### src/rtl/neuron_preact_mac.sv
// neuron_preact_mac: streams Q8.8 (x, w) pairs, accumulates x*w at full precision,
// then adds a bias, rounds half toward +inf and saturates back to Q8.8.
//   clk, rst (async, active-low)
//   in_valid/in_ready, x_in, w_in, in_last, bias : input beat handshake
//   y_out, valid_out, sat_out                    : one-cycle result pulse to the sigmoid
module neuron_preact_mac #(
    parameter int FRAC_BITS = 8,
    parameter int ACC_W     = 40,
    parameter int DATA_W    = 16
) (
    input  logic                     clk,
    input  logic                     rst,
    input  logic                     in_valid,
    output logic                     in_ready,
    input  logic signed [DATA_W-1:0] x_in,
    input  logic signed [DATA_W-1:0] w_in,
    input  logic                     in_last,
    input  logic signed [DATA_W-1:0] bias,
    output logic signed [DATA_W-1:0] y_out,
    output logic                     valid_out,
    output logic                     sat_out
);
    localparam int PROD_W = 2 * DATA_W;
    localparam logic signed [ACC_W-1:0] Y_MAX = {{(ACC_W-DATA_W+1){1'b0}}, {(DATA_W-1){1'b1}}};
    localparam logic signed [ACC_W-1:0] Y_MIN = {{(ACC_W-DATA_W+1){1'b1}}, {(DATA_W-1){1'b0}}};
    localparam logic signed [ACC_W-1:0] HALF  = ACC_W'(1) << (FRAC_BITS - 1);

    typedef enum logic [1:0] {ACC, DRAIN, ROUND} state_t;

    state_t                    state_q, state_d;
    logic signed [PROD_W-1:0]  prod_q, prod_d;
    logic                      prod_valid_q, prod_valid_d;
    logic signed [ACC_W-1:0]   acc_q, acc_d;
    logic signed [DATA_W-1:0]  bias_q, bias_d;
    logic signed [DATA_W-1:0]  y_q, y_d;
    logic                      valid_q, valid_d;
    logic                      sat_q, sat_d;

    logic                      accept;
    logic signed [ACC_W-1:0]   prod_ext, bias_ext, sum, rnd;
    logic                      hi, lo;
    logic signed [DATA_W-1:0]  y_sat;

    assign in_ready  = state_q == ACC;
    assign accept    = in_valid && in_ready;
    assign y_out     = y_q;
    assign valid_out = valid_q;
    assign sat_out   = sat_q;

    always_comb begin
        prod_ext = {{(ACC_W-PROD_W){prod_q[PROD_W-1]}}, prod_q};
        bias_ext = {{(ACC_W-DATA_W){bias_q[DATA_W-1]}}, bias_q};
        sum      = acc_q + (bias_ext <<< FRAC_BITS);
        rnd      = (sum + HALF) >>> FRAC_BITS;
        hi       = rnd > Y_MAX;
        lo       = rnd < Y_MIN;
        y_sat    = hi ? Y_MAX[DATA_W-1:0] : lo ? Y_MIN[DATA_W-1:0] : rnd[DATA_W-1:0];
    end

    always_comb begin
        state_d      = state_q == ACC   ? ((accept && in_last) ? DRAIN : ACC) :
                       state_q == DRAIN ? ROUND : ACC;
        prod_d       = accept ? x_in * w_in : prod_q;
        prod_valid_d = accept;
        bias_d       = (accept && in_last) ? bias : bias_q;
        // The last product lands during DRAIN, so ROUND only ever sees the finished sum.
        acc_d        = state_q == ROUND ? '0 : prod_valid_q ? acc_q + prod_ext : acc_q;
        valid_d      = state_q == ROUND;
        y_d          = state_q == ROUND ? y_sat : y_q;
        sat_d        = state_q == ROUND ? (hi || lo) : sat_q;
    end

    always_ff @(posedge clk or negedge rst) begin
        if (!rst) begin
            state_q      <= ACC;
            prod_q       <= '0;
            prod_valid_q <= 1'b0;
            acc_q        <= '0;
            bias_q       <= '0;
            y_q          <= '0;
            valid_q      <= 1'b0;
            sat_q        <= 1'b0;
        end else begin
            state_q      <= state_d;
            prod_q       <= prod_d;
            prod_valid_q <= prod_valid_d;
            acc_q        <= acc_d;
            bias_q       <= bias_d;
            y_q          <= y_d;
            valid_q      <= valid_d;
            sat_q        <= sat_d;
        end
    end
endmodule

### config.mk
export PLATFORM = ihp-sg13g2
export DESIGN_NAME = neuron_preact_mac
export DESIGN_NICKNAME = d
export VERILOG_FILES = /design/src/rtl/neuron_preact_mac.sv
export SDC_FILE = /design/constraint.sdc
export NUM_CORES = 1
export LEC_CHECK = 0
export ABC_CLOCK_PERIOD_IN_PS = 12300
export BUFFER_PORTS_ARGS = -buffer_cell sg13g2_buf_2
export CAP_MARGIN = 20
export CORE_ASPECT_RATIO = 1.75
export CORE_MARGIN = 20
export CORE_UTILIZATION = 36
export DETAILED_ROUTE_END_ITERATION = 8
export SKIP_LAST_GASP = 1
export SLEW_MARGIN = 25
export SYNTH_ARGS = -nofsm -noshare
export SYNTH_HDL_FRONTEND = slang
export SYNTH_SLANG_ARGS = --single-unit
export TNS_END_PERCENT = 100
### constraint.sdc
create_clock -name clk -period 12.3 [get_ports clk]
set_input_delay 2.46 -clock clk [delete_from_list [all_inputs] [get_ports clk]]
set_output_delay 2.46 -clock clk [all_outputs]
set_load 0.1 [all_outputs]
## Word level (Yosys, flattened, before mapping)

Index checks and enable logic that the tools add are counted.

- Register bits after elaboration: 109
- Input bits: 52
- Word-level logic and storage cells: 28

- Add/subtract/negate cells: 3
- Multiply operators: 1
- Order comparisons: 2
- Eq/ne operators: 2
- Multiplexer cells: 7
- Reductions and logical operators: 5

Operator list:

| cell | number |
|---|---|
| $mux 40 | 2 |
| $add 40x24->40 | 1 |
| $add 40x40->40 | 1 |
| $add 40x9->40 const B | 1 |
| $gt 32x16->1 const B | 1 |
| $lt 32x16->1 const B | 1 |
| $mul 16x16->32 | 1 |
| $mux 16 | 2 |
| $mux 2 | 2 |
| $eq 2x1->1 const B | 1 |
| $eq 2x2->1 const B | 1 |
| $logic_and 1x1->1 | 2 |
| $logic_not 2->1 | 1 |
| $reduce_bool 2->1 | 1 |
| $logic_or 1x1->1 | 1 |
| $mux 1 | 1 |

## Longest topological paths before layout

Gate-level depths: netlist of the first run.

- Word-level depth: 5
- Gate-level depth with buffers: 34

## Worst setup path after synthesis of the first run

No wires, ideal clock.

- Path type: input to register
- Start: input w_in[1]
- End: register prod_q[31]
- Setup time: 0.120 ns
- Arrival time: 6.119 ns
- Required time: 12.180 ns
- Path slack: 6.061 ns
- Cell stages on the path: 31
- Path buffers: 5
- Cell sequence: buf_4 buf_8 nand4_1 o21ai_1 and2_1 buf_1 mux2_1 xnor2_1 xor2_1 buf_1 a21oi_1 or4_1 xnor2_1 or4_1 buf_2 a21oi_2 a221oi_1 nand3_1 a221oi_1 a21o_1 a221oi_1 or4_1 a21o_1 a221oi_1 nor2b_1 o21ai_1 a21oi_2 o21ai_1 nand2_1 a21o_1 nand3_1

- Word-level cells in the longest chain between the ends: 1

Ends and longest elaborated chain:

| element | RTL line | RTL |
|---|---|---|
| start: declaration | 16 | `input logic signed [DATA_W-1:0] w_in,` |
| $mul 16x16->32 | 63 | `prod_d = accept ? x_in * w_in : prod_q;` |
| end signal: assignment | 85 | `prod_q <= prod_d;` |
| end: declaration | 31 | `logic signed [PROD_W-1:0] prod_q, prod_d;` |

No other way between the ends.
A chain may end at the register's enable or synchronous reset.

## Worst setup path in the final report of the first run

- Start: input w_in[2]
- End: register prod_q[31]

The elaborated chain is that of the path after synthesis.

==> metrics.md, run 1 <==
| Metric | Value |
|---|---|
| Total gr overflow | 0 |
| Share of the synthesized area in the top cell type | 18.3% |
| Post-Route WL | 73.2 mm |
| First-pass GRT wire length | 117 mm |
| Critical path's slowest cell | a221oi_1 |
| Hold Crit Start | state_q[1] |
| Critical path class | primary input to register |
| Largest family of logic cells by synthesized area | simple AND/OR/NAND/NOR gates |
| Worst Hold Class | register to register |
| Fin Setup TNS | 0 ns |
| YS warnings | 1 |
| XOR/XNOR Fraction of Synth Area | 25.0% |
| Register bit count reported by yosys | 109 |
| Crit-path max FO | 8 |
| Share of cells above drive strength 1 | 3.27% |
| Worst EP required | 12.40 ns |
| Pwr Density | 120 nW/µm² |
| H-tree depth | 4 |
| Worst-Skew Late Latency | 0.22 ns |
| Cell depth of the worst hold path | 1 |
| Initial DRC count | 1104 |
| Antenna cell count | 0 |
| Post-synthesis cell type count | 34 |
| Max Root-Sink Buffers | 2 |
| Mux contribution to synthesized area | 1.34% |
| Hold WS | 0.261 ns |
| Synthesized area | 37800 µm² |
| Top FF cell, synth | dfrbpq_1 |
| Initial Util | 36.5% |
| Crit path DAT | 7.31 ns |
| Die area | 134000 µm² |
| Dominant cell type by area after synthesis | xnor2_1 |
| Post-layout minimum cycle time | 7.21 ns |
| CTS tree | built |
| I/O Pins | 71 |
| Max-cap violations | 0 |
| R2R depth | 28 |
| Die Wd | 285 µm |
| Post-synthesis sequential area ratio | 14.1% |
| CTS Sinks | 109 |
| Core area | 104000 µm² |
| Initial antenna violation count | 0 |
| Syn Area/Cell | 11.4 µm² |
| Max-fanout violation count | 1 |
| Compound-Gate Fraction of Synth Area | 18.9% |
| Cts-stage hold buffer count | 0 |
| DP Wirelength | 62.8 mm |
| Cells after Synth | 3329 |
| Final setup fails | 0 |
| Routed len/inst | 22.4 µm |
| Remaining antenna violation count | 0 |
| Post-CTS Resized | 0 |
| Pleak | 4250 nW |
| Setup crit end kind | register |
| Clock Tree Root | buf_16 |
| RSZ-0062 raised after global routing | no |
| Ranking of synthesized cells by area | xnor2_1, dfrbpq_1, nand2_1, o21ai_1, xor2_1 |
| Die outline height | 469 µm |
| Num CTS Buffers | 17 |
| Top cell by count, worst path | a221oi_1 |
| Total track usage | 7.06% |
| Vias in the first global route | 19200 |
| Final Power | 4.46 mW |
| Failing checks | fanout limit |
| Nets | 3323 |
| Pin count of the biggest net entering global routing | 17 |
| Clock-pin slew on the worst setup and hold paths | 0.03 ns |
| Final-report hold violation count | 0 |
| DR vias | 20500 |
| CP max stage delay | 0.37 ns |
| Post-CTS Setup Bufs | 0 |
| Max Clock Skew | 0.00417 ns |
| Worst VDD drop | 8410 µV |
| Simple-gate share of the synthesized area | 30.1% |
| Synthesized net count | 3381 |
| Rel. slew slack | 80.1% |
| Area Overhead vs Synth | -1.41% |
| Period utilization | 58.6% |
| R2R Path Start | acc_q[7] |
| Via/cell ratio | 6.27 |
| Number of tapcells | 0 |
| Row count | 112 |
| Slew Limit Fails | 0 |
| R2R Setup Slk | 7.69 ns |
| Measured slew at the worst slew-check pin | 0.499 ns |
| IO Port Bufs | 70 |
| Remaining DRCs | 0 |
| Hold endpoint | state_q[1] |
| Final GP Congestion | 0.484 |
| Status | complete, but fails checks |
| 1st-pass router iterations | 4 |
| Peak Freq | 139 MHz |
| CP Launch Type | primary input |
| R2r endpoint | y_out[1] |
kinds of logic (layout without fill, tap and decap cells):
logic type / Yosys count / in the layout
buf+inv: 460 / 403
mux: 28 / 28
compound gates: 714 / 714
flops: 109 / 109
simple gates: 1367 / 1367
xor+xnor: 651 / 651
flip-flops by register name, indices dropped and copies added (netlist names):
| register | cells |
|---|---|
| state_q | 2 |
| valid_out | 1 |
| acc_q | 40 |
| y_out | 16 |
| prod_q | 32 |
| sat_out | 1 |
| prod_valid_q | 1 |
| bias_q | 16 |
critical path, delay by kind of cell:
family                    cells  cell delay (ns)
AOI/OAI and AO/OA            13             2.29
and+or+nand+nor               9             1.25
buffers and inverters         5             0.79
xor gates and xnor gates      3             0.51
synth_stat cells (all sizes together), types with 72 or more instances:
| cell | n |
|---|---|
| or2 | 85 |
| nand3 | 72 |
| a21o | 77 |
| and2 | 99 |
| nor2 | 274 |
| a21oi | 188 |
| nand2 | 537 |
| inv | 121 |
| xnor2 | 477 |
| a22oi | 81 |
| o21ai | 329 |
| xor2 | 174 |
| dfrbpq | 109 |
| buf | 339 |
metrics by stage:
step	instances	instance area, µm²	util (%)	setup slack [ns]
2_1_floorplan	3329	37800	-	6.06
3_3_place_gp	3252	36500	35.2	5.05
3_5_place_dp	3252	36500	35.2	4.90
4_1_cts	3272	37300	36.0	5.15
5_1_grt	3272	37300	36.0	4.56
6_report	3272	37300	36.0	5.09
area by class of cell:
type	count	area (µm²)
fill	7090	66300
multi-input combinational	2760	28500
sequential	109	5340
timing repair buffer	262	2030
clock buffer	17	771
inverter	121	662
clock inverter	3	16.3
per-layer routing:
metal | vias to the layer above | GRT usage (%) | wire length [µm]
Metal5 | - | 0 | 1
Metal1 | 10900 | - | -
Metal4 | 2 | 0.111 | 3710
Metal2 | 9102 | 19.5 | 41900
Metal3 | 536 | 9.62 | 27600
where the power goes:
| part | switching, mW | internal (mW) |
|---|---|---|
| sequential | 0.105 | 0.706 |
| combinational | 1.96 | 1.39 |
| clock | 0.102 | 0.200 |
| total | 2.17 | 2.29 |
worst max-delay path by stage:
stage | start | endpoint | cells after the start
floorplan | w_in[1] | prod_q[31] | 31
global placement | w_in[2] | prod_q[31] | 30
detailed placement | w_in[2] | prod_q[31] | 30
CTS | w_in[2] | prod_q[31] | 30
global route | w_in[2] | prod_q[31] | 30
finish | w_in[2] | prod_q[31] | 30
layout by cell type (no fill, tap or decap), types with 6 or more instances in the layout:
master,count
nand2_1,527
xnor2_1,477
o21ai_1,329
nor2_1,271
buf_1,192
a21oi_1,183
xor2_1,174
inv_1,122
dfrbpq_1,109
and2_1,99
or2_1,85
a22oi_1,81
a21o_1,77
nand3_1,72
nand4_1,70
buf_2,70
nand2b_1,56
nor3_1,56
nor2b_1,41
a221oi_1,39
mux2_1,28
nor4_1,19
and3_1,17
buf_16,17
nand3b_1,12
or3_1,12
and4_1,11
nand2_2,10
or4_1,6
(Power assumes the default switching activity.)
==> inputs of run 2 (changes only) <==
ABC_CLOCK_PERIOD_IN_PS = 7500   (was 12300)
clock period = 7.5 ns   (was 12.3 ns; I/O delays follow)
==> run 2 against run 1 <==
Compared with the run above: the flow still finishes with violations (fanout limit); combinational power increased by 64%; clock-buffer cell count stayed put; sequential share of layout area unchanged; flip-flop and latch count unchanged; cell count stayed put; largest power group unchanged; non-clock buffer count is the same; global-route usage about the same; critical path type unchanged; via count rose by 0.28%; wire length barely moved; hold slack better by 0.0037 ns; clock skew up 0.0032 ns; critical path depth stayed put.
==> metrics.md, run 2 (synthesis results as in run 1) <==
| Metric | Value |
|---|---|
| Status | complete, but fails checks |
| Remaining antenna violation count | 0 (unchanged) |
| Num CTS Buffers | 17 (unchanged) |
| DP Area | 36500 µm² (unchanged) |
| Top cell by count, worst path | a221oi_1 |
| Fin Setup TNS | 0 ns (unchanged) |
| Wl on Metal2 | 41.7 mm (-0.60%) |
| CTS tree | built |
| Routed wl Metal4 | 3.85 mm (+3.8%) |
| Max-fanout violation count | 1 (unchanged) |
| R2R depth | 28 (unchanged) |
| Hold endpoint | state_q[1] |
| R2R Setup Slk | 2.89 ns (-4.80 ns) |
| Measured slew at the worst slew-check pin | 0.508 ns (+0.00887 ns) |
| DP Wirelength | 62.9 mm (+0.25%) |
| Total gr overflow | 0 (unchanged) |
| Core area | 104000 µm² (unchanged) |
| Worst VDD drop | 8440 µV (+0.41%) |
| 1st-pass router iterations | 5 (+1) |
| Fin cells | 3272 (unchanged) |
| R2R Path Start | acc_q[7] |
| CP max stage delay | 0.37 ns (about the same) |
| CP Launch Type | primary input |
| Most frequent cells in the layout | nand2_1, xnor2_1, o21ai_1, nor2_1, buf_1 |
| Worst Hold Class | register to register |
| First-pass GRT wire length | 117 mm (about the same) |
| Die area | 134000 µm² (unchanged) |
| Most common cell after layout, fill and taps aside | nand2_1 |
| Post-CTS Setup Bufs | 0 (unchanged) |
| Placed cells | 3252 (unchanged) |
| Grt Metal2 use | 19.5% (-0.022 points) |
| IO Port Bufs | 70 (unchanged) |
| GRT busiest layer | Metal2 |
| R2r endpoint | y_out[1] |
| Share of cells above drive strength 1 | 3.27% (unchanged) |
| Max-cap violations | 0 (unchanged) |
| Routed len/inst | 22.4 µm (about the same) |
| Peak Freq | 160 MHz |
| Nets | 3323 (unchanged) |
| Die outline height | 469 µm (unchanged) |
| Rel. slew slack | 79.7% (-0.35 points) |
| Critical path class | primary input to register |
| Post-layout minimum cycle time | 6.23 ns |
| Post-CTS Resized | 0 (unchanged) |
| Vias in the first global route | 19000 (-0.71%) |
| Failing checks | fanout limit |
| Initial Util | 36.5% (unchanged) |
| Initial antenna violation count | 0 (unchanged) |
| WL Metal3 | 27.7 mm (+0.42%) |
| Combinational share of power | 75.0% (about the same) |
| Critical path's slowest cell | a221oi_1 |
| Share of total power in the clock network | 6.8% (about the same) |
| Fillers | 7106 (+0.23%) |
| Final GP Congestion | 0.483 (-0.25%) |
| Final setup fails | 0 (unchanged) |
| Flop pwr share | 18.2% (about the same) |
| Max Root-Sink Buffers | 2 (unchanged) |
| Post-Route WL | 73.2 mm (about the same) |
| Final-report hold violation count | 0 (unchanged) |
| Final design utilization | 36.0% (unchanged) |
| Crit-path max FO | 8 (unchanged) |
| Final Power | 7.33 mW (+64%) |
| Clock-pin slew on the worst setup and hold paths | 0.03 ns (about the same) |
| Cell depth of the worst hold path | 1 (unchanged) |
| Max Clock Skew | 0.00738 ns (+0.00321 ns) |
| Period utilization | 83.1% |
| DR vias | 20600 (+0.28%) |
| Switch share | 48.7% (+0.099 points) |
| RSZ-0062 raised after global routing | no |
| Worst-Skew Late Latency | 0.22 ns (about the same) |
| Die Wd | 285 µm (unchanged) |
| P_sw | 3.57 mW (+65%) |
| Row count | 112 (unchanged) |
| I/O Pins | 71 (unchanged) |
| Cts-stage hold buffer count | 0 (unchanged) |
| Largest Register | acc_q |
| Max reg flops | 40 (unchanged) |
| GR Layer Usage Metal3 | 9.61% (about the same) |
| Pwr Density | 196 nW/µm² (+64%) |
| Crit path DAT | 6.33 ns (-0.98 ns) |
| Final instance area | 37300 µm² (unchanged) |
| Largest regs | acc_q x40, prod_q x32 |
| Number of tapcells | 0 (unchanged) |
| Initial DRC count | 1205 (+9.1%) |
| Antenna cell count | 0 (unchanged) |
| Grt Metal4 use | 0.219% (+0.11 points) |
| Slew Limit Fails | 0 (unchanged) |
| CTS Sinks | 109 (unchanged) |
| Pleak | 4240 nW (-0.13%) |
| H-tree depth | 4 (unchanged) |
| Total track usage | 7.08% (+0.017 points) |
| Internal power | 3.76 mW (+64%) |
| Worst EP required | 7.60 ns (-4.80 ns) |
| Clock Tree Root | buf_16 |
| Remaining DRCs | 0 (unchanged) |
| Pin count of the biggest net entering global routing | 17 (unchanged) |
| Hold Crit Start | state_q[1] |
| Via/cell ratio | 6.29 (+0.28%) |
| Area Overhead vs Synth | -1.41% (unchanged) |
| Setup crit end kind | register |
[run 2: cell counts in the layout (fill, tap and decap cells not counted)]
No cell type changed its count.
[run 2: worst max-delay path by stage]
stage | startpoint | to | depth (start not counted)
after floorplan | w_in[1] | prod_q[31] | 31
after global placement | w_in[2] | prod_q[31] | 30
after detailed placement | w_in[2] | prod_q[31] | 30
after CTS | w_in[2] | prod_q[31] | 30
after global routing | w_in[2] | prod_q[31] | 30
final | w_in[2] | prod_q[31] | 30
[run 2: layout make-up]
| class | instances | area, µm² | share of cell area (%) |
|---|---|---|---|
| multi-input combinational | 2760 | 28500 | 76.4 |
| timing repair buffer | 262 | 2030 | 5.44 |
| clock buffer | 17 | 771 | 2.07 |
| sequential | 109 | 5340 | 14.3 |
| inverter | 121 | 662 | 1.78 |
| clock inverter | 3 | 16.3 | 0.0438 |
[run 2: power by group through the flow]
| stage | Sequential [mW] | Combinational (mW) | Clock, mW |
|---|---|---|---|
| finish | 1.33 | 5.50 | 0.497 |
| global route | 1.36 | 6.15 | 0.525 |
| CTS | 1.34 | 5.52 | 0.503 |
| detailed placement | 1.34 | 5.51 | 0 |
| global placement | 1.34 | 5.45 | 0 |
| floorplan | 1.36 | 4.68 | 0 |
[run 2: routing by layer]
layer / vias up / part of all wire (%)
Metal1: 10900 / -
Metal5: - / 0
Metal2: 9163 / 57
Metal3: 539 / 38
Metal4: 0 / 5.3
[run 2: stage by stage]
stage / setup slack [ns] / hold WS, ns
final: 1.27 / 0.265
after global routing: 0.802 / 0.285
after CTS: 1.33 / 0.264
after detailed placement: 1.08 / 0.256
after global placement: 1.20 / 0.249
after floorplan: 2.22 / 0.240
[run 2: worst max-delay path, delay by kind of cell]
kind / cells / cell delay [ns]
buffers and inverters: 5 / 0.75
and+or+nand+nor: 9 / 1.25
xor gates and xnor gates: 3 / 0.49
AOI/OAI and AO/OA: 13 / 2.34
==> inputs of run 3 (changes only) <==
ABC_CLOCK_PERIOD_IN_PS = 5220   (was 7500)
clock period = 5.22 ns   (was 7.5 ns; I/O delays follow)
==> run 3 against run 2 <==
Compared with the run above: the run still ends with fanout limit unresolved; clock skew is essentially flat; utilization grew 2.6 points; clock power up 44%; wire length rose by 3.0%; setup slack got worse by 1.0 ns; power grew 52%; first-iteration DRC count is 15% lower; critical path type unchanged; critical endpoint unchanged; largest cell class unchanged.
==> metrics.md, run 3 (synthesis results as in run 1) <==
| Metric | Value |
|---|---|
| Area of the multi-input gates | 28500 µm² (+0.20%) |
| Fillers | 6979 (-1.8%) |
| Post-Route WL | 75.4 mm (+3.0%) |
| Clock Tree Root | buf_16 |
| RSZ-0062 raised after global routing | yes |
| Fin Setup TNS | 0 ns (unchanged) |
| Cell depth of the worst hold path | 1 (unchanged) |
| Number of tapcells | 0 (unchanged) |
| Die area | 134000 µm² (unchanged) |
| Slew Limit Fails | 0 (unchanged) |
| Max Clock Skew | 0.00769 ns (+0.000312 ns) |
| Pin count of the biggest net entering global routing | 17 (unchanged) |
| Core area | 104000 µm² (unchanged) |
| Final instance area | 40000 µm² (+7.3%) |
| Max reg flops | 40 (unchanged) |
| Pleak | 4110 nW (-3.0%) |
| Antenna cell count | 0 (unchanged) |
| First-pass GRT wire length | 120 mm (+2.5%) |
| 1st-pass router iterations | 4 (-1) |
| CTS tree | built |
| Final setup fails | 0 (unchanged) |
| Nets | 3617 (+8.8%) |
| Largest regs | acc_q x40, prod_q x32 |
| Share of cells above drive strength 1 | 5.95% (+2.7 points) |
| DP Area | 38600 µm² (+5.7%) |
| CP max stage delay | 0.22 ns (-0.15 ns) |
| DR vias | 21200 (+3.2%) |
| Vias in the first global route | 19600 (+2.9%) |
| Initial DRC count | 1022 (-15%) |
| Crit path DAT | 5.07 ns (-1.26 ns) |
| Critical path class | primary input to register |
| Largest Register | acc_q |
| Max-fanout violation count | 1 (unchanged) |
| Rel. slew slack | 85.1% (+5.3 points) |
| IO Port Bufs | 70 (unchanged) |
| Cts-stage hold buffer count | 0 (unchanged) |
| DP Wirelength | 64.6 mm (+2.7%) |
| Hold WS | 0.261 ns (-0.00395 ns) |
| Max-cap violations | 0 (unchanged) |
| Final GP Congestion | 0.480 (-0.64%) |
| Initial antenna violation count | 0 (unchanged) |
| Worst EP required | 5.32 ns (-2.28 ns) |
| Final WS setup | 0.250 ns (-1.02 ns) |
| Row count | 112 (unchanged) |
| Critical path's slowest cell | a221oi_1 |
| Period utilization | 95.2% |
| Die Wd | 285 µm (unchanged) |
| Die outline height | 469 µm (unchanged) |
| CTS Sinks | 109 (unchanged) |
| I/O Pins | 71 (unchanged) |
| Via/cell ratio | 5.95 (-5.3%) |
| Peak Freq | 201 MHz |
| Remaining DRCs | 0 (unchanged) |
| Initial Util | 36.5% (unchanged) |
| Remaining antenna violation count | 0 (unchanged) |
| Num CTS Buffers | 17 (unchanged) |
| Clock-pin slew on the worst setup and hold paths | 0.03 ns (about the same) |
| Setup crit end kind | register |
| Register Area | 5340 µm² (unchanged) |
| CP Launch Type | primary input |
| Routed len/inst | 21.2 µm (-5.5%) |
| Most frequent cells in the layout | nand2_1, xnor2_1, buf_1, o21ai_1, nor2_1 |
| Status | complete, but fails checks |
| Crit-path max FO | 8 (unchanged) |
| R2R depth | 26 (-7.1%) |
| Post-layout minimum cycle time | 4.97 ns |
| Worst VDD drop | 10400 µV (+23%) |
| Final-report hold violation count | 0 (unchanged) |
| Max Root-Sink Buffers | 2 (unchanged) |
| H-tree depth | 4 (unchanged) |
| Worst Hold Class | register to register |
| Most common cell after layout, fill and taps aside | nand2_1 |
| Pwr Density | 279 nW/µm² (+42%) |
| Measured slew at the worst slew-check pin | 0.374 ns (-0.134 ns) |
| Worst-Skew Late Latency | 0.22 ns (about the same) |
| Total gr overflow | 0 (unchanged) |
| Area Overhead vs Synth | 5.80% |
| Total track usage | 7.23% (+0.15 points) |
| Dpl ws | -0.0882 ns (-1.17 ns) |
| Failing checks | fanout limit |
==> run 3: changes by cell type in the layout (fill, tap and decap cells not counted), moves of 11 or more <==
cell,change
buf_8,+21
buf_1,+201
buf_4,+11
buf_2,+61
==> run 3: final timing paths <==
| check | end | start | slack, ns |
|---|---|---|---|
| setup / recovery | prod_q[31] | x_in[2] | 0.25 |
| hold / removal | state_q[1] | state_q[1] | 0.26 |
| setup reg to reg | acc_q[36] | acc_q[0] | 0.92 |
| hold reg to reg | state_q[1] | state_q[1] | 0.26 |
| max in group asynchronous | prod_q[31] | rst | 3.15 |
| min in group asynchronous | bias_q[1] | rst | 1.07 |
==> run 3: report_power, final <==
group / total (mW) / internal (mW) / switching, mW
clock network: 0.717 / 0.471 / 0.242
registers: 1.91 / 1.66 / 0.245
logic: 8.53 / 3.73 / 4.80
==> run 3: through the flow <==
stage	instances	utilization, %	power [mW]
floorplan	3329	-	8.68
global placement	3483	37.2	10.1
detailed placement	3483	37.2	10.2
CTS	3503	38.0	11.0
global route	3566	38.6	12.2
finish	3566	38.6	11.2
==> run 3: area by class of cell <==
| cell class | instances | share of cell area [%] |
|---|---|---|
| flip-flops and latches | 109 | 13.3 |
| repair buffers | 556 | 11.7 |
| clock buffers | 17 | 1.93 |
| inverters | 121 | 1.65 |
| multi-input cells | 2760 | 71.3 |
| clock inverters | 3 | 0.0408 |
==> run 3: repair_timing <==
| action | 4_1_cts | 5_1_grt |
|---|---|---|
| setup buffers | 0 | 63 |
| endpoints found under the setup margin | 0 | 7 |
| resized for setup | 0 | 35 |
==> run 3: layer usage <==
| layer | global-route usage [%] | vias to the layer above | wire (µm) |
|---|---|---|---|
| Metal4 | 0.121 | 2 | 3520 |
| Metal3 | 9.68 | 501 | 27800 |
| Metal2 | 20.2 | 9267 | 44100 |
| Metal5 | 0 | - | 15 |
| Metal1 | - | 11500 | - |
==> run 3: critical path: cells and delay by family <==
family	cells	cell delay [ns]
buffers and inverters	6	0.71
XOR/XNOR	4	0.57
AO/OA/AOI/OAI	15	2.03
AND/OR/NAND/NOR	7	0.69
